--- config.mk ---
export PLATFORM = ihp-sg13g2
export DESIGN_NAME = if_stage
export DESIGN_NICKNAME = d
export VERILOG_FILES = /design/src/rtl/if_stage.sv
export SDC_FILE = /design/constraint.sdc
export NUM_CORES = 1
export LEC_CHECK = 0
export BUFFER_PORTS_ARGS = -buffer_cell sg13g2_buf_2
export CORE_ASPECT_RATIO = 1.1
export CORE_MARGIN = 17
export CORE_UTILIZATION = 40
export DETAILED_ROUTE_END_ITERATION = 8
export HOLD_SLACK_MARGIN = 0.02
export REMOVE_ABC_BUFFERS = 1
export SYNTH_ARGS = -nofsm -noshare
export SYNTH_HDL_FRONTEND = slang
export SYNTH_SLANG_ARGS = --single-unit
export TNS_END_PERCENT = 100
--- constraint.sdc ---
create_clock -name clk -period 2.25 [get_ports clk]
set_clock_uncertainty 0.15 [all_clocks]
set_input_delay 0.5625 -clock clk [delete_from_list [all_inputs] [get_ports clk]]
set_output_delay 0.5625 -clock clk [all_outputs]
set_load 0.02 [all_outputs]
--- src/rtl/if_stage.sv ---
// Instruction-fetch stage and IF/ID pipeline register for the LEGv8 core.
// Keeps the PC, issues one fetch at a time to instruction memory, and holds
// the fetched instruction in IF/ID. A skid buffer catches a response that
// lands while ID is stalled. A taken branch redirects the PC and flushes IF/ID.
// A response to a fetch that a branch made stale is absorbed in DROP.

module if_stage #(
    parameter int unsigned          INST_SIZE = 32,
    parameter int unsigned          ADDR_SIZE = 64,
    parameter logic [ADDR_SIZE-1:0] RESET_PC  = '0
) (
    input  logic                 clk,
    input  logic                 rst_n,
    input  logic                 stall,
    input  logic                 br_taken,
    input  logic [ADDR_SIZE-1:0] br_target,
    output logic                 imem_req,
    output logic [ADDR_SIZE-1:0] imem_addr,
    input  logic                 imem_rvalid,
    input  logic [INST_SIZE-1:0] imem_rdata,
    output logic                 if_id_valid,
    output logic [ADDR_SIZE-1:0] if_id_pc,
    output logic [INST_SIZE-1:0] if_id_inst,
    output logic [10:0]          opcode
);

    // IDLE : one dead cycle after reset before the first fetch
    // ISSUE: request on the bus this cycle
    // WAIT : live request outstanding
    // HOLD : response parked in the skid buffer until the stall clears
    // DROP : request outstanding whose response must be thrown away
    typedef enum logic [2:0] {
        IDLE,
        ISSUE,
        WAIT,
        HOLD,
        DROP
    } fetchStateT;

    fetchStateT             state, stateNext;
    logic [ADDR_SIZE-1:0]   pcReg, pcNext;
    logic [INST_SIZE-1:0]   skidBuf, skidNext;
    logic                   ifIdValid, ifIdValidNext;
    logic [ADDR_SIZE-1:0]   ifIdPc, ifIdPcNext;
    logic [INST_SIZE-1:0]   ifIdInst, ifIdInstNext;

    logic [ADDR_SIZE-1:0]   brPc;
    logic [ADDR_SIZE-1:0]   pcPlus4;

    // Branch targets are word aligned by clearing the two low bits.
    assign brPc    = br_target & ~ADDR_SIZE'(3);
    // The increment wraps naturally modulo 2^ADDR_SIZE.
    assign pcPlus4 = pcReg + ADDR_SIZE'(4);

    // Next-state, next-PC and IF/ID load decisions; redirect outranks stall.
    always_comb begin
        // NOTE: every signal gets its hold value first so no path through the
        // case statements leaves it unassigned and infers a latch.
        stateNext     = state;
        pcNext        = pcReg;
        skidNext      = skidBuf;
        ifIdValidNext = ifIdValid;
        ifIdPcNext    = ifIdPc;
        ifIdInstNext  = ifIdInst;

        if (br_taken) begin
            ifIdValidNext = 1'b0;
            pcNext        = brPc;
            skidNext      = '0;
            unique case (state)
                IDLE:    stateNext = ISSUE;
                ISSUE:   stateNext = DROP;
                WAIT:    stateNext = imem_rvalid ? ISSUE : DROP;
                HOLD:    stateNext = ISSUE;
                DROP:    stateNext = imem_rvalid ? ISSUE : DROP;
                default: stateNext = IDLE;
            endcase
        end else begin
            unique case (state)
                IDLE: begin
                    stateNext = ISSUE;
                end
                ISSUE: begin
                    stateNext = WAIT;
                end
                WAIT: begin
                    if (imem_rvalid) begin
                        if (stall) begin
                            skidNext  = imem_rdata;
                            stateNext = HOLD;
                        end else begin
                            ifIdValidNext = 1'b1;
                            ifIdPcNext    = pcReg;
                            ifIdInstNext  = imem_rdata;
                            pcNext        = pcPlus4;
                            stateNext     = ISSUE;
                        end
                    end
                end
                HOLD: begin
                    if (!stall) begin
                        ifIdValidNext = 1'b1;
                        ifIdPcNext    = pcReg;
                        ifIdInstNext  = skidBuf;
                        pcNext        = pcPlus4;
                        stateNext     = ISSUE;
                    end
                end
                DROP: begin
                    if (imem_rvalid) begin
                        stateNext = ISSUE;
                    end
                end
                default: begin
                    stateNext = IDLE;
                end
            endcase
        end
    end

    // State, PC, skid buffer and IF/ID register update.
    always_ff @(posedge clk or negedge rst_n) begin
        if (!rst_n) begin
            state     <= IDLE;
            pcReg     <= RESET_PC;
            // NOTE: the skid buffer and IF/ID data fields are plain flops, not
            // a memory array, so resetting them costs nothing and keeps the
            // opcode output at a known value straight out of reset.
            skidBuf   <= '0;
            ifIdValid <= 1'b0;
            ifIdPc    <= '0;
            ifIdInst  <= '0;
        end else begin
            // NOTE: non-blocking assignments so every flop samples the values
            // computed before this edge, independent of statement order.
            state     <= stateNext;
            pcReg     <= pcNext;
            skidBuf   <= skidNext;
            ifIdValid <= ifIdValidNext;
            ifIdPc    <= ifIdPcNext;
            ifIdInst  <= ifIdInstNext;
        end
    end

    // Memory request is decoded from state alone; the address is the PC flop.
    assign imem_req    = (state == ISSUE);
    assign imem_addr   = (state == ISSUE) ? pcReg : '0;

    assign if_id_valid = ifIdValid;
    assign if_id_pc    = ifIdPc;
    assign if_id_inst  = ifIdInst;
    assign opcode      = ifIdInst[31:21];

endmodule

--- ihp-sg13g2_excerpts/config.mk ---
# From ihp-sg13g2/config.mk (excerpt)
# The design's config.mk overrides what is set with ?=.
export DONT_USE_CELLS += \
sg13g2_lgcp_1 \
sg13g2_sighold \
sg13g2_slgcp_1 \
sg13g2_dfrbp_2
export IO_PLACER_V ?= Metal2
export IO_PLACER_H ?= Metal3
export MIN_ROUTING_LAYER    ?= Metal2
export MAX_ROUTING_LAYER    ?= Metal5
--- ihp-sg13g2_excerpts/tech.lef ---
# From ihp-sg13g2/lef/sg13g2_tech.lef (excerpt)
LAYER Metal1
  TYPE ROUTING ;
  DIRECTION HORIZONTAL ;
  PITCH 0.42 ;
  WIDTH 0.16 ;
END Metal1
LAYER Metal2
  TYPE ROUTING ;
  DIRECTION VERTICAL ;
  PITCH 0.48 ;
  WIDTH 0.20 ;
END Metal2
LAYER Metal3
  TYPE ROUTING ;
  DIRECTION HORIZONTAL ;
  PITCH 0.42 ;
  WIDTH 0.20 ;
END Metal3
LAYER Metal4
  TYPE ROUTING ;
  DIRECTION VERTICAL ;
  PITCH 0.48 ;
  WIDTH 0.20 ;
END Metal4
LAYER Metal5
  TYPE ROUTING ;
  DIRECTION HORIZONTAL ;
  PITCH 0.42 ;
  WIDTH 0.20 ;
END Metal5
# From ihp-sg13g2/lef/sg13g2_stdcell.lef (excerpt)
SITE CoreSite
  CLASS CORE ;
  SIZE 0.48 BY 3.78 ;
END CoreSite
--- ihp-sg13g2_excerpts/setRC.tcl ---
# From ihp-sg13g2/setRC.tcl (excerpt)
# kohm/um and pF/um, for estimates until the routed wires are extracted.
set_layer_rc -layer Metal2 -resistance 2.53519E-03 -capacitance 1.69121E-04
set_layer_rc -layer Metal3 -resistance 1.54329E-03 -capacitance 1.82832E-04
set_layer_rc -layer Metal4 -resistance 6.31424E-04 -capacitance 1.66454E-04
set_layer_rc -layer Metal5 -resistance 6.84051E-04 -capacitance 8.57431E-05
set_wire_rc -signal -resistance 2.07259E-03 -capacitance 1.73072E-04
set_wire_rc -clock -resistance 2.48603E-03 -capacitance 1.44812E-04
--- ihp-sg13g2_excerpts/cells.lib ---
/* Excerpt of the cell library that the flow read, with its values unchanged. It holds, for a
   selection of cell families, the type with the most total area after synthesis of the first run.
   It also covers part of the worst setup path after synthesis of the first run. Some of that path's
   arcs have their delay table, in full. Other cells, attributes and tables are omitted. */
/* ihp-sg13g2/lib/sg13g2_stdcell_typ_1p20V_25C.lib */
library (sg13g2_stdcell_typ_1p20V_25C) {
  delay_model : table_lookup;
  capacitive_load_unit (1,pf);
  leakage_power_unit : "1pW";
  time_unit : "1ns";
  voltage_unit : "1V";
  nom_temperature : 25;
  nom_voltage : 1.2;
  operating_conditions (sg13g2_stdcell_typ_1p20V_25C) {
    process : 1;
    temperature : 25;
    voltage : 1.2;
  }
  lu_table_template (TIMING_DELAY_7x7ds1) {
    variable_1 : input_net_transition;
    variable_2 : total_output_net_capacitance;
  }
  cell (sg13g2_a21oi_1) {
    area : 9.072;
    cell_leakage_power : 114.477;
    pin (Y) {
      direction : "output";
      function : "!((A1*A2)+B1)";
    }
    pin (A1) {
      direction : "input";
      capacitance : 0.00301392;
      rise_capacitance : 0.00298592;
      fall_capacitance : 0.00304192;
    }
    pin (A2) {
      direction : "input";
      capacitance : 0.00304949;
      rise_capacitance : 0.00309582;
      fall_capacitance : 0.00300316;
    }
    pin (B1) {
      direction : "input";
      capacitance : 0.00287829;
      rise_capacitance : 0.0029488;
      fall_capacitance : 0.00280779;
    }
  }
  cell (sg13g2_and2_1) {
    area : 9.072;
    cell_leakage_power : 137.61;
    pin (X) {
      direction : "output";
      function : "(A*B)";
      timing () {
        related_pin : "B";
        timing_sense : positive_unate;
        timing_type : combinational;
        cell_rise (TIMING_DELAY_7x7ds1) {
          index_1 ("0.0186, 0.0966, 0.174, 0.3294, 0.6408, 1.263, 2.5074");
          index_2 ("0.001, 0.0234, 0.039, 0.0648, 0.108, 0.18, 0.3");
          values ( \
            "0.0708644, 0.139707, 0.183297, 0.254913, 0.374553, 0.573992, 0.906072", \
            "0.101782, 0.171414, 0.21506, 0.286705, 0.406499, 0.60576, 0.938076", \
            "0.12286, 0.19369, 0.237393, 0.309169, 0.428788, 0.628273, 0.960245", \
            "0.153264, 0.226618, 0.270243, 0.341977, 0.461873, 0.661303, 0.993491", \
            "0.194895, 0.275986, 0.319144, 0.390797, 0.510158, 0.709518, 1.04161", \
            "0.249501, 0.343695, 0.388548, 0.460117, 0.57928, 0.778562, 1.11102", \
            "0.321032, 0.436225, 0.485923, 0.559083, 0.679413, 0.879465, 1.2122" \
          );
        }
      }
    }
    pin (A) {
      direction : "input";
      capacitance : 0.00254256;
      rise_capacitance : 0.00254437;
      fall_capacitance : 0.00254074;
    }
    pin (B) {
      direction : "input";
      capacitance : 0.00253612;
      rise_capacitance : 0.0025895;
      fall_capacitance : 0.00248274;
    }
  }
  cell (sg13g2_buf_1) {
    area : 7.2576;
    pin (X) {
      direction : "output";
      function : "A";
      timing () {
        related_pin : "A";
        timing_sense : positive_unate;
        timing_type : combinational;
        cell_rise (TIMING_DELAY_7x7ds1) {
          index_1 ("0.0186, 0.0966, 0.174, 0.3294, 0.6408, 1.263, 2.5074");
          index_2 ("0.001, 0.0234, 0.039, 0.0648, 0.108, 0.18, 0.3");
          values ( \
            "0.0497009, 0.115315, 0.158891, 0.230819, 0.350969, 0.551218, 0.884669", \
            "0.0829743, 0.149228, 0.192875, 0.26469, 0.385024, 0.585176, 0.91895", \
            "0.103788, 0.170779, 0.214343, 0.286279, 0.406452, 0.606907, 0.940268", \
            "0.132908, 0.202704, 0.246186, 0.317797, 0.437829, 0.63809, 0.971759", \
            "0.172056, 0.249008, 0.292117, 0.363637, 0.483223, 0.683356, 1.01661", \
            "0.224761, 0.315172, 0.358203, 0.429152, 0.5489, 0.747993, 1.08054", \
            "0.295565, 0.406667, 0.45348, 0.525325, 0.64542, 0.845755, 1.1786" \
          );
        }
      }
    }
    pin (A) {
      direction : "input";
      capacitance : 0.00226339;
      rise_capacitance : 0.00229273;
      fall_capacitance : 0.00223405;
    }
  }
  cell (sg13g2_dfrbpq_1) {
    area : 48.9888;
    cell_leakage_power : 510.516;
    pin (Q) {
      direction : "output";
      function : "IQ";
    }
    pin (CLK) {
      direction : "input";
      capacitance : 0.00276968;
      rise_capacitance : 0.00296935;
      fall_capacitance : 0.00253673;
    }
    pin (D) {
      direction : "input";
      capacitance : 0.00141962;
      rise_capacitance : 0.00140953;
      fall_capacitance : 0.00142972;
    }
    pin (RESET_B) {
      direction : "input";
      capacitance : 0.00508666;
      rise_capacitance : 0.00509659;
      fall_capacitance : 0.00507838;
    }
    ff (IQ,IQN) {
      clear : "RESET_B'";
      clocked_on : "CLK";
      next_state : "D";
    }
  }
  cell (sg13g2_mux2_1) {
    area : 18.144;
    cell_leakage_power : 246.339;
    pin (X) {
      direction : "output";
      function : "(!S*A0)+(S*A1)";
    }
    pin (A0) {
      direction : "input";
      capacitance : 0.00278055;
      rise_capacitance : 0.00282301;
      fall_capacitance : 0.00273808;
    }
    pin (A1) {
      direction : "input";
      capacitance : 0.00288461;
      rise_capacitance : 0.0029269;
      fall_capacitance : 0.00284232;
    }
    pin (S) {
      direction : "input";
      capacitance : 0.00505031;
      rise_capacitance : 0.00509659;
      fall_capacitance : 0.00500403;
    }
  }
  cell (sg13g2_nand2_1) {
    area : 7.2576;
    cell_leakage_power : 81.2456;
    pin (Y) {
      direction : "output";
      function : "!(A*B)";
    }
    pin (A) {
      direction : "input";
      capacitance : 0.00288593;
      rise_capacitance : 0.00292764;
      fall_capacitance : 0.00284422;
    }
    pin (B) {
      direction : "input";
      capacitance : 0.00297812;
      rise_capacitance : 0.00309603;
      fall_capacitance : 0.0028602;
    }
  }
  cell (sg13g2_nor2b_1) {
    area : 9.072;
    pin (Y) {
      direction : "output";
      function : "!(A+!B_N)";
      timing () {
        related_pin : "B_N";
        timing_sense : positive_unate;
        timing_type : combinational;
        cell_rise (TIMING_DELAY_7x7ds1) {
          index_1 ("0.0186, 0.0966, 0.174, 0.3294, 0.6408, 1.263, 2.5074");
          index_2 ("0.001, 0.0234, 0.039, 0.0648, 0.108, 0.18, 0.3");
          values ( \
            "0.0718906, 0.203199, 0.292994, 0.441362, 0.689935, 1.10338, 1.79305", \
            "0.105429, 0.236985, 0.327056, 0.475574, 0.724119, 1.13847, 1.82787", \
            "0.126989, 0.258726, 0.348764, 0.49739, 0.746092, 1.15988, 1.85035", \
            "0.15766, 0.290193, 0.380441, 0.529099, 0.777586, 1.19165, 1.88131", \
            "0.199678, 0.335331, 0.425212, 0.574097, 0.822785, 1.23694, 1.92687", \
            "0.257633, 0.399417, 0.489182, 0.638048, 0.887326, 1.3009, 1.99071", \
            "0.33249, 0.488753, 0.578974, 0.728364, 0.977157, 1.39116, 2.08124" \
          );
        }
      }
    }
    pin (A) {
      direction : "input";
      capacitance : 0.00292348;
      rise_capacitance : 0.00299738;
      fall_capacitance : 0.00284958;
    }
    pin (B_N) {
      direction : "input";
      capacitance : 0.00226593;
      rise_capacitance : 0.00229613;
      fall_capacitance : 0.00223574;
    }
  }
}
## The excerpt's cells in the synthesized netlist of the first run

Instances and area:

| cell | number | total area (µm²) |
|---|---|---|
| dfrbpq_1 | 192 | 9405.8 |
| mux2_1 | 64 | 1161.2 |
| nand2_1 | 144 | 1045.1 |
| a21oi_1 | 101 | 916.3 |
| and2_1 | 99 | 898.1 |
| buf_1 | 65 | 471.7 |
| nor2b_1 | 4 | 36.3 |
| other types (26) | 322 | 3510.9 |
| all cells | 991 | 17445.5 |

## Worst setup path after synthesis of the first run, arc by arc

Ideal clock, no wire load.

- Path kind: register to output
- Clock arrival at the launching flip-flop: 0.0000 ns

Arc by arc:

| cell | timing arc | transitions | input transition (ns) | load capacitance (pF) | arc delay (ns) |
|---|---|---|---|---|---|
| dfrbpq_1 | CLK to Q | rise to rise | 0.0000 | 0.0027 | 0.1522 |
| buf_2 | A to X | rise to rise | 0.0235 | 0.0188 | 0.0857 |
| nor2b_1 | B_N to Y | rise to rise | 0.0497 | 0.0082 | 0.1274 |
| nor2b_1 | B_N to Y | rise to rise | 0.0891 | 0.0023 | 0.1098 |
| buf_1 | A to X | rise to rise | 0.0406 | 0.0246 | 0.1283 |
| buf_1 | A to X | rise to rise | 0.1087 | 0.0433 | 0.2082 |
| and2_1 | B to X | rise to rise | 0.1842 | 0.0200 | 0.1851 |

- Arrival: 0.9966 ns
- Required time: 1.5375 ns
- Slack: 0.5409 ns

==> results of run 1 <==
[synthesized netlist by cell type (all sizes together) (19+ instances only)]
cell	n
dfrbpq	192
nand2	145
buf	103
a21oi	101
and2	99
mux2	64
o21ai	59
nor2	48
xnor2	41
nor3	23
inv	20
nand3	20
nor4	20
xor2	20
nand4	19
[how the worst max path moves through the flow]
stage / startpoint / to / slack (ns) / cells past startpoint
final: state[0] / imem_addr[30] / 0.10 / 7
after CTS: state[0] / imem_addr[11] / 0.02 / 7
after global routing: state[0] / imem_addr[29] / 0.01 / 7
after detailed placement: imem_rvalid / if_id_pc[40] / 0.21 / 8
after floorplan: imem_rvalid / pcReg[55] / -2.55 / 6
after global placement: imem_rvalid / if_id_pc[34] / 0.24 / 8
[power groups by stage]
stage | registers [uW] | logic, uW | clock network (uW)
after CTS | 6240 | 3100 | 3220
after global routing | 6310 | 3300 | 3370
after floorplan | 6650 | 1220 | 0
final | 6230 | 3050 | 3170
after global placement | 6250 | 3040 | 0
after detailed placement | 6270 | 3070 | 0
[layout by cell type, fill, tap and decap left out, types with 16 or more instances in the layout]
| cell type | n |
|---|---|
| sg13g2_nor3_1 | 16 |
| sg13g2_buf_16 | 16 |
| sg13g2_and2_1 | 99 |
| sg13g2_nand4_1 | 19 |
| sg13g2_xor2_1 | 20 |
| sg13g2_nand3_1 | 20 |
| sg13g2_xnor2_1 | 41 |
| sg13g2_o21ai_1 | 59 |
| sg13g2_mux2_1 | 64 |
| sg13g2_buf_8 | 38 |
| sg13g2_inv_1 | 20 |
| sg13g2_buf_1 | 119 |
| sg13g2_nand2_1 | 144 |
| sg13g2_a21oi_1 | 101 |
| sg13g2_buf_2 | 284 |
| sg13g2_nor2_1 | 47 |
| sg13g2_dfrbpq_1 | 191 |
[cell families after synthesis]
logic type,Yosys count,share of synthesized area
XOR/XNOR,61,0.0508
AO/OA/AOI/OAI,161,0.0840
buffers and inverters,123,0.0619
other,1,0.000416
flip-flops,192,0.539
multiplexers,64,0.0666
AND/OR/NAND/NOR,389,0.197
[worst min-delay path, stage by stage (launching register included)]
cell,delay (ns)
sg13g2_dfrbpq_1,0.17
sg13g2_nand2_1,0.03
sg13g2_a21oi_1,0.05
[timing repair]
item / in CTS / in global routing
gates cloned: 0 / 0
hold buffers: 0 / 0
resized for setup: 4 / 3
setup buffers: 1 / 0
setup endpoints to repair: 42 / 21
pin swaps: 0 / 0
[sequential cells by signal, summed over array words and instances (netlist names)]
register,cells
if_id_pc,62
skidBuf,32
if_id_valid,1
if_id_inst,32
state,3
pcReg,62
[through the flow]
step	cells	hold WS, ns	setup TNS (ns)	setup WS [ns]
2_1_floorplan	891	0.120	-246.71	-2.55
3_3_place_gp	1299	0.135	0	0.244
3_5_place_dp	1299	0.140	0	0.209
4_1_cts	1349	0.148	0	0.0157
5_1_grt	1349	0.155	0	0.0131
6_report	1349	0.146	0	0.101
[per-layer routing]
metal | wire length (um) | part of all wire
Metal2 | 20100 | 0.52
Metal3 | 18200 | 0.47
Metal4 | 435 | 0.011
Metal5 | 0 | 0
[area by class of cell]
class	count	area [um^2]	share of cell area
sequential	192	9410	0.436
timing repair buffer	409	3570	0.166
inverter	20	109	0.00504
multi-input combinational	675	6960	0.322
tie	4	29.0	0.00135
clock buffer	49	1500	0.0697
==> results by group, run 1 <==
Clock network
  • H-tree depth: 5
  • Root Buffer: sg13g2_buf_8
  • CTS tree: built
  • CTS Sinks: 192
  • Maximum count of clock buffers along a single path: 3
  • Number of buffers inserted during clock tree synthesis: 49
  • Clock slew at reported path FFs: 0.03 ns
  • Clock latency on the worst-skew pair: 0.37 ns

Timing
  • Transition time at the pin with the least slew margin: 0.333 ns
  • Final number of max-transition violations: 0
  • Achievable Freq: 465 MHz
  • Final hold viol count: 0
  • Pins over their fanout limit: 1
  • Remaining max-slew budget at the tightest pin: 0.867
  • Count of endpoints failing setup in the final report: 0
  • Clock period minus final worst setup slack: 2.15 ns
  • Part of the cycle the worst path needs: 0.955
  • Unrepaired setup endpoints after global routing: no

Floorplan
  • Standard cell core area: 42,800 um^2
  • Initial Util: 0.407
  • Number of top-level pins: 274
  • Rows: 57
  • Tap cells: 0
  • Chip Height: 253 um
  • DIE AREA: 59,000 um^2
  • Die Width: 233 um

Global routing
  • Metal3 track demand over resource: 0.144
  • Via count of the first global-routing pass: 8,151
  • Metal4 Use GR: 0
  • Antenna violations before repair: 0
  • Global-route wire length before repair: 58,200 um
  • Global-route layer with the greatest usage: Metal2
  • Maximum number of pins on one net before global-route repair: 17
  • Total track usage: 0.0853
  • Metal2 layer usage reported by global route: 0.203
  • Remaining Overflow, GRT: 0

Power
  • Pwr/cell area: 577 nW/um^2
  • Proportion of power drawn by flip-flops and latches: 0.501
  • Overall power: 12,400 uW
  • Switching part of the total: 0.253
  • Clk network pwr share: 0.254
  • Internal portion of total power: 9300 uW
  • Proportion of power drawn by combinational gates: 0.245
  • Sw Pwr: 3150 uW
  • Leakage power figure: 1.46 uW
  • Worst voltage drop across the vdd grid: 10.0 mV

Placement
  • HPWL Detailed: 31,000 um
  • Total of buffers placed on input and output ports: 267
  • Global placer's final weighted congestion: 0.543
  • Instance area after placement: 20,100 um^2

Logic synthesis
  • Yosys top cell by area: sg13g2_dfrbpq_1
  • Area share of the largest cell type after synthesis: 0.539
  • Gate count after technology mapping: 991
  • Primary FF master, synth: sg13g2_dfrbpq_1
  • Part of the Yosys area used for sequential elements: 0.539
  • Number of different library cells in the post-synthesis netlist: 33
  • Post-synthesis instance area: 17,400 um^2
  • Mean instance size in the synthesized netlist: 17.6 um^2
  • Number of storage elements in the synthesis netlist: 192
  • Largest cells by area after synthesis: sg13g2_dfrbpq_1, sg13g2_mux2_1, sg13g2_nand2_1, sg13g2_a21oi_1, sg13g2_and2_1
  • Yosys synthesis warning count: 1

Detailed routing
  • Count of vias placed by the detailed router: 7,713
  • Iteration-0 DRC count of the detailed router: 285
  • Final antenna-violating net count: 0
  • First drt pass iteration count: 4
  • DRC errors left: 0
  • Post-DR wirelength/cell: 28.7 um
  • Vias per inst: 5.72
  • Routed WL: 38,800 um

Worst setup path
  • Slowest Stage Delay on Critical Path: 0.22 ns
  • Path type of the worst setup path: reg -> out
  • End of the worst register-to-register path: pcReg[63]
  • Category of the worst setup path launch point: register
  • Worst reg2reg setup slack: 0.32 ns
  • Cell type group with the largest total delay on the critical path: buffers and inverters
  • Crit Path Max Fanout: 8
  • Worst r2r src: pcReg[37]
  • Arrival time of data at the critical path endpoint: 1.44 ns
  • Crit path top cell by count: sg13g2_buf_2
  • Worst path bufs/invs: 4
  • Worst EP required: 1.54 ns
  • Crit path cell chain: nor2b_2, nor2b_2, buf_8, buf_2, buf_2, and2_1, buf_2
  • Kind of capture point of the worst setup path: output port
  • Library cell contributing the largest single delay on the critical path: sg13g2_dfrbpq_2
  • Depth of the most critical reg-to-reg path: 6

Finish
  • Fraction of final layout cells with drive strength greater than 1: 0.269
  • Layout area overhead: 23.7%
  • Fin util: 0.504
  • Post-route design area: 21,600 um^2
  • Net count reported at finish: 1,452
  • Layout filler cell count: 2,474
  • Antenna Diode Count: 0

Status
  • Violations in the final reports: fanout limit
  • Run status: finished, violations left

Min path
  • Hold Startpoint: skidBuf[19]
  • Sink of the worst hold path: skidBuf[19]
  • Worst hold path type: reg -> reg
  • Depth of the worst hold-timing path: 2

Run
  • Max-Cap Viols: 0
Power figures use the tool's default switching activity.
==> run 2, diff against run 1 <==
- CORE_UTILIZATION: 40 -> 50
- PLACE_DENSITY: unset -> 0.77
==> run 2 against run 1 <==
Net effect:
- the flow still finishes with violations (fanout limit)
- clock power barely moved
- first-iteration DRC count is 47% higher
- sequential power about the same
- setup slack improved by 0.030 ns
- power fell by 0.22%
- core utilization grew 12 points
- largest cell class unchanged
- largest power group unchanged
==> results by group, run 2 (synthesized netlist as in run 1, its figures left out) <==
Status
  • Run status: finished, violations left (unchanged)
  • Violations in the final reports: fanout limit (unchanged)

Worst setup path
  • Category of the worst setup path launch point: register (unchanged)
  • Crit path cell chain: nor2b_2, nor2b_2, buf_8, buf_8, buf_2, and2_1, buf_2 (was nor2b_2, nor2b_2, buf_8, buf_2, buf_2, and2_1, buf_2)
  • End of the worst register-to-register path: pcReg[59] (was pcReg[63])
  • Worst EP required: 1.54 ns (about the same)
  • Depth of the most critical reg-to-reg path: 7 (was 6)
  • Kind of capture point of the worst setup path: output port (unchanged)
  • Worst r2r src: pcReg[37] (unchanged)
  • Slowest Stage Delay on Critical Path: 0.23 ns (was 0.22 ns)
  • Arrival time of data at the critical path endpoint: 1.41 ns (was 1.44 ns)
  • Crit Path Max Fanout: 8 (unchanged)
  • Library cell contributing the largest single delay on the critical path: sg13g2_dfrbpq_1 (was sg13g2_dfrbpq_2)
  • Path type of the worst setup path: reg -> out (unchanged)
  • Worst reg2reg setup slack: 0.39 ns (was 0.32 ns)

Min path
  • Depth of the worst hold-timing path: 2 (unchanged)
  • Hold Startpoint: if_id_valid (was skidBuf[19])
  • Sink of the worst hold path: if_id_valid (was skidBuf[19])
  • Worst hold path type: reg -> reg (unchanged)

Clock network
  • Number of buffers inserted during clock tree synthesis: 49 (unchanged)
  • Setup fix buffers added after clock tree synthesis: 0 (was 1)
  • Maximum count of clock buffers along a single path: 3 (unchanged)
  • Root Buffer: sg13g2_buf_8 (unchanged)
  • CTS Sinks: 192 (unchanged)
  • Hold_buf cts: 0 (unchanged)
  • CTS tree: built (unchanged)
  • Clock slew at reported path FFs: 0.03 ns (about the same)
  • H-tree depth: 5 (unchanged)
  • Clock latency on the worst-skew pair: 0.38 ns (was 0.37 ns)

Global routing
  • Maximum number of pins on one net before global-route repair: 17 (unchanged)
  • Total track usage: 0.101 (was 0.0853)
  • Remaining Overflow, GRT: 0 (unchanged)
  • Antenna violations before repair: 0 (unchanged)
  • Via count of the first global-routing pass: 8,127 (was 8,151)
  • Global-route wire length before repair: 57,100 um (was 58,200 um)

Finish
  • Net count reported at finish: 1,438 (was 1,452)
  • Antenna Diode Count: 0 (unchanged)
  • Layout area overhead: 23.0% (was 23.7%)
  • Most frequent standard cell in the layout excluding fill and tap cells: sg13g2_buf_2 (unchanged)
  • Fraction of final layout cells with drive strength greater than 1: 0.268 (was 0.269)
  • Layout filler cell count: 1,719 (was 2,474)
  • Commonest non-fill, non-tap cells in the layout: sg13g2_buf_2, sg13g2_dfrbpq_1, sg13g2_nand2_1 (unchanged)

Placement
  • HPWL Detailed: 29,800 um (was 31,000 um)
  • Global placer's final weighted congestion: 0.547 (was 0.543)
  • Total of buffers placed on input and output ports: 267 (unchanged)

Timing
  • Final hold viol count: 0 (unchanged)
  • Achievable Freq: 472 MHz (was 465 MHz)
  • Count of endpoints failing setup in the final report: 0 (unchanged)
  • Unrepaired setup endpoints after global routing: no (unchanged)
  • Transition time at the pin with the least slew margin: 0.332 ns (was 0.333 ns)
  • Min Hold Slack: 0.145 ns (was 0.146 ns)
  • Remaining max-slew budget at the tightest pin: 0.867 (about the same)
  • Part of the cycle the worst path needs: 0.942 (was 0.955)
  • Pins over their fanout limit: 1 (unchanged)
  • Final number of max-transition violations: 0 (unchanged)
  • Clock period minus final worst setup slack: 2.12 ns (was 2.15 ns)

Floorplan
  • Die Width: 212 um (was 233 um)
  • Rows: 51 (was 57)
  • Initial Util: 0.510 (was 0.407)
  • DIE AREA: 48,800 um^2 (was 59,000 um^2)
  • Number of top-level pins: 274 (unchanged)
  • Chip Height: 230 um (was 253 um)
  • Tap cells: 0 (unchanged)
  • Standard cell core area: 34,200 um^2 (was 42,800 um^2)

Power
  • Leakage power figure: 0.951 uW (was 1.46 uW)
  • Overall power: 12,400 uW (about the same)
  • Pwr/cell area: 579 nW/um^2 (was 577 nW/um^2)
  • Worst voltage drop across the vdd grid: 17.5 mV (was 10.0 mV)

Detailed routing
  • DRC errors left: 0 (unchanged)
  • First drt pass iteration count: 4 (unchanged)
  • Final antenna-violating net count: 0 (unchanged)
  • Count of vias placed by the detailed router: 7,822 (was 7,713)
  • Post-DR wirelength/cell: 28.1 um (was 28.7 um)
  • Vias per inst: 5.86 (was 5.72)
  • Iteration-0 DRC count of the detailed router: 418 (was 285)
  • Routed WL: 37,500 um (was 38,800 um)

Run
  • Max-Cap Viols: 0 (unchanged)
[run 2: changes by cell type in the layout (fill, tap and decap cells not counted), sizes merged]
| cell | previous run | this run |
|---|---|---|
| buf | 458 | 444 |
[run 2: stage by stage]
stage          cells   util  worst slack (ns)  instance area, um^2  TNS, ns
2_1_floorplan    891      -             -2.55                16500  -246.71
3_3_place_gp    1286  0.582             0.226                19900        0
3_5_place_dp    1286  0.582             0.158                19900        0
4_1_cts         1335  0.626            0.0275                21400        0
5_1_grt         1335  0.627            0.0207                21500        0
6_report        1335  0.627             0.131                21500        0
[run 2: routing by layer]
metal,GRT usage,wire [um],up-vias
Metal1,-,-,4127
Metal3,0.160,16900,115
Metal5,0,4,-
Metal2,0.253,19600,3578
Metal4,0.00313,918,2
[run 2: critical path: cells and delay by family (launching register included)]
family	cells	cell delay, ns
buffers and inverters	4	0.40
DFF	1	0.23
and+or+nand+nor	3	0.40
[run 2: worst max-delay path by stage]
stage | startpoint | cells after the start | end
CTS | state[0] | 7 | imem_addr[42]
floorplan | imem_rvalid | 6 | pcReg[55]
global route | state[0] | 7 | imem_addr[63]
global placement | imem_rvalid | 9 | if_id_inst[0]
detailed placement | imem_rvalid | 9 | if_id_inst[7]
finish | state[0] | 7 | imem_addr[42]
[run 2: layout make-up]
| class | count | area [um^2] | area share |
|---|---|---|---|
| multi-input combinational | 675 | 6960 | 0.324 |
| sequential | 192 | 9410 | 0.438 |
| timing repair buffer | 395 | 3440 | 0.161 |
| tie | 4 | 29.0 | 0.00135 |
| inverter | 20 | 109 | 0.00507 |
| clock buffer | 49 | 1500 | 0.0701 |
[run 2: repair_timing]
action,4_1_cts,5_1_grt
pin swaps,0,0
endpoints found under the setup margin,12,23
resized for setup,2,3
[run 2: power breakdown]
part	switching, uW	internal, uW
registers	403	5830
logic	1700	1340
clock network	1040	2110
==> run 3, diff against run 2 <==
- CORE_UTILIZATION: 50 -> 41
- PLACE_DENSITY: 0.77 -> unset
==> run 3 against run 2 <==
Net effect:
- the flow still finishes with violations (fanout limit)
- via count is 1.6% lower
- fmax is 0.36% lower
- cell area is 0.60% higher
- first-iteration DRC count is 35% lower
- die area is 18% higher
- non-clock buffer count is 14 higher
- largest cell class unchanged
- largest power group unchanged
==> results by group, run 3 (synthesized netlist as in run 1, its figures left out) <==
Status
  • Run status: finished, violations left (unchanged)
  • Violations in the final reports: fanout limit (unchanged)

Detailed routing
  • Final antenna-violating net count: 0 (unchanged)
  • Routed WL: 38,400 um (was 37,500 um)
  • First drt pass iteration count: 4 (unchanged)
  • Vias per inst: 5.70 (was 5.86)
  • Post-DR wirelength/cell: 28.4 um (was 28.1 um)
  • DRC errors left: 0 (unchanged)
  • Count of vias placed by the detailed router: 7,693 (was 7,822)
  • Iteration-0 DRC count of the detailed router: 271 (was 418)

Timing
  • Transition time at the pin with the least slew margin: 0.343 ns (was 0.332 ns)
  • Unrepaired setup endpoints after global routing: no (unchanged)
  • Clock period minus final worst setup slack: 2.13 ns (was 2.12 ns)
  • Achievable Freq: 470 MHz (was 472 MHz)
  • Count of endpoints failing setup in the final report: 0 (unchanged)
  • Final hold viol count: 0 (unchanged)
  • Remaining max-slew budget at the tightest pin: 0.863 (was 0.867)
  • Final number of max-transition violations: 0 (unchanged)
  • Pins over their fanout limit: 1 (unchanged)
  • Part of the cycle the worst path needs: 0.945 (was 0.942)

Floorplan
  • Number of top-level pins: 274 (unchanged)
  • Die Width: 231 um (was 212 um)
  • DIE AREA: 57,700 um^2 (was 48,800 um^2)
  • Chip Height: 250 um (was 230 um)
  • Initial Util: 0.420 (was 0.510)
  • Tap cells: 0 (unchanged)
  • Rows: 56 (was 51)
  • Standard cell core area: 41,600 um^2 (was 34,200 um^2)

Clock network
  • Clock latency on the worst-skew pair: 0.37 ns (was 0.38 ns)
  • Root Buffer: sg13g2_buf_8 (unchanged)
  • CTS tree: built (unchanged)
  • Maximum count of clock buffers along a single path: 3 (unchanged)
  • Number of buffers inserted during clock tree synthesis: 49 (unchanged)
  • CTS Sinks: 192 (unchanged)
  • Clock slew at reported path FFs: 0.03 ns (about the same)
  • H-tree depth: 5 (unchanged)

Placement
  • HPWL Detailed: 30,700 um (was 29,800 um)
  • Global placer's final weighted congestion: 0.562 (was 0.547)
  • Total of buffers placed on input and output ports: 267 (unchanged)

Global routing
  • Via count of the first global-routing pass: 8,205 (was 8,127)
  • Antenna violations before repair: 0 (unchanged)
  • Remaining Overflow, GRT: 0 (unchanged)
  • Maximum number of pins on one net before global-route repair: 17 (unchanged)
  • Total track usage: 0.0871 (was 0.101)
  • Global-route wire length before repair: 58,300 um (was 57,100 um)

Worst setup path
  • Crit path cell chain: nor2b_2, nor2b_2, buf_8, buf_2, buf_4, and2_1, buf_2 (was nor2b_2, nor2b_2, buf_8, buf_8, buf_2, and2_1, buf_2)
  • Arrival time of data at the critical path endpoint: 1.41 ns (about the same)
  • Crit Path Max Fanout: 8 (unchanged)
  • Library cell contributing the largest single delay on the critical path: sg13g2_dfrbpq_2 (was sg13g2_dfrbpq_1)
  • Category of the worst setup path launch point: register (unchanged)
  • Path type of the worst setup path: reg -> out (unchanged)
  • Slowest Stage Delay on Critical Path: 0.21 ns (was 0.23 ns)
  • Kind of capture point of the worst setup path: output port (unchanged)
  • Worst EP required: 1.54 ns (about the same)

Power
  • Pwr/cell area: 577 nW/um^2 (was 579 nW/um^2)
  • Leakage power figure: 1.38 uW (was 0.951 uW)
  • Worst voltage drop across the vdd grid: 11.1 mV (was 17.5 mV)
  • Overall power: 12,400 uW (about the same)

Finish
  • Antenna Diode Count: 0 (unchanged)
  • Register cell area after layout: 9410 um^2 (about the same)
  • Multi-input gate area: 6960 um^2 (unchanged)
  • Fin util: 0.519 (was 0.627)
  • Net count reported at finish: 1,452 (was 1,438)
  • Most frequent standard cell in the layout excluding fill and tap cells: sg13g2_buf_2 (unchanged)
  • Fraction of final layout cells with drive strength greater than 1: 0.270 (was 0.268)
  • Layout area overhead: 23.7% (was 23.0%)
  • Layout filler cell count: 2,363 (was 1,719)
  • Commonest non-fill, non-tap cells in the layout: sg13g2_buf_2, sg13g2_dfrbpq_1, sg13g2_nand2_1 (unchanged)

Run
  • Max-Cap Viols: 0 (unchanged)

Min path
  • Worst hold path type: reg -> reg (unchanged)
-- run 3: changes by cell type in the layout (fill, tap and decap cells not counted) --
cell / before / now
sg13g2_buf_1: 109 / 118
sg13g2_buf_4: 0 / 3
sg13g2_buf_2: 282 / 284
sg13g2_dfrbpq_1: 192 / 191
sg13g2_dfrbpq_2: 0 / 1
-- run 3: metrics by stage --
stage	cell area (um^2)	setup slack (ns)	setup TNS (ns)	hold slack, ns	std cells
after global routing	21600	0.0170	0	0.162	1349
final	21600	0.123	0	0.144	1349
after detailed placement	20000	0.263	0	0.138	1299
after global placement	20000	0.275	0	0.132	1299
after CTS	21600	0.00124	0	0.148	1348
after floorplan	16500	-2.55	-246.71	0.120	891
-- run 3: final timing paths --
check	startpoint	end	slack [ns]	cells past startpoint
max	state[0]	imem_addr[28]	0.12	7
min	if_id_valid	if_id_valid	0.14	2
max reg2reg	pcReg[37]	pcReg[59]	0.41	7
min reg2reg	if_id_valid	if_id_valid	0.14	2
max in group asynchronous	rst_n	if_id_pc[59]	1.04	4
min in group asynchronous	rst_n	skidBuf[12]	0.42	2
-- run 3: worst max-delay path: cells and delay by family (launching register included) --
kind | cells | cell delay [ns]
AND/OR/NAND/NOR | 3 | 0.36
flip-flops | 1 | 0.21
buffers and inverters | 4 | 0.46
-- run 3: final cells by class --
| class | instances | share of cell area |
|---|---|---|
| timing repair buffer | 409 | 0.165 |
| tie | 4 | 0.00135 |
| clock buffer | 49 | 0.0697 |
| inverter | 20 | 0.00504 |
| sequential | 192 | 0.436 |
| multi-input combinational | 675 | 0.323 |
-- run 3: what timing repair did --
item                       4_1_cts  5_1_grt
setup buffers                    0        1
hold buffers                     0        0
setup endpoints to repair       32       34
resized for setup                3        4
-- run 3: where the power goes --
part / switching, uW / total (uW) / internal (uW)
combinational: 1700 / 3070 / 1360
sequential: 382 / 6210 / 5830
clock: 1060 / 3170 / 2110
total: 3140 / 12400 / 9300
-- run 3: per-layer routing --
metal	wire length (um)	part of all wire	vias to the layer above	GRT usage
Metal2	19600	0.51	3463	0.206
Metal3	18200	0.48	87	0.148
Metal5	0	0	-	0
Metal4	490	0.013	0	0
Metal1	-	-	4143	-
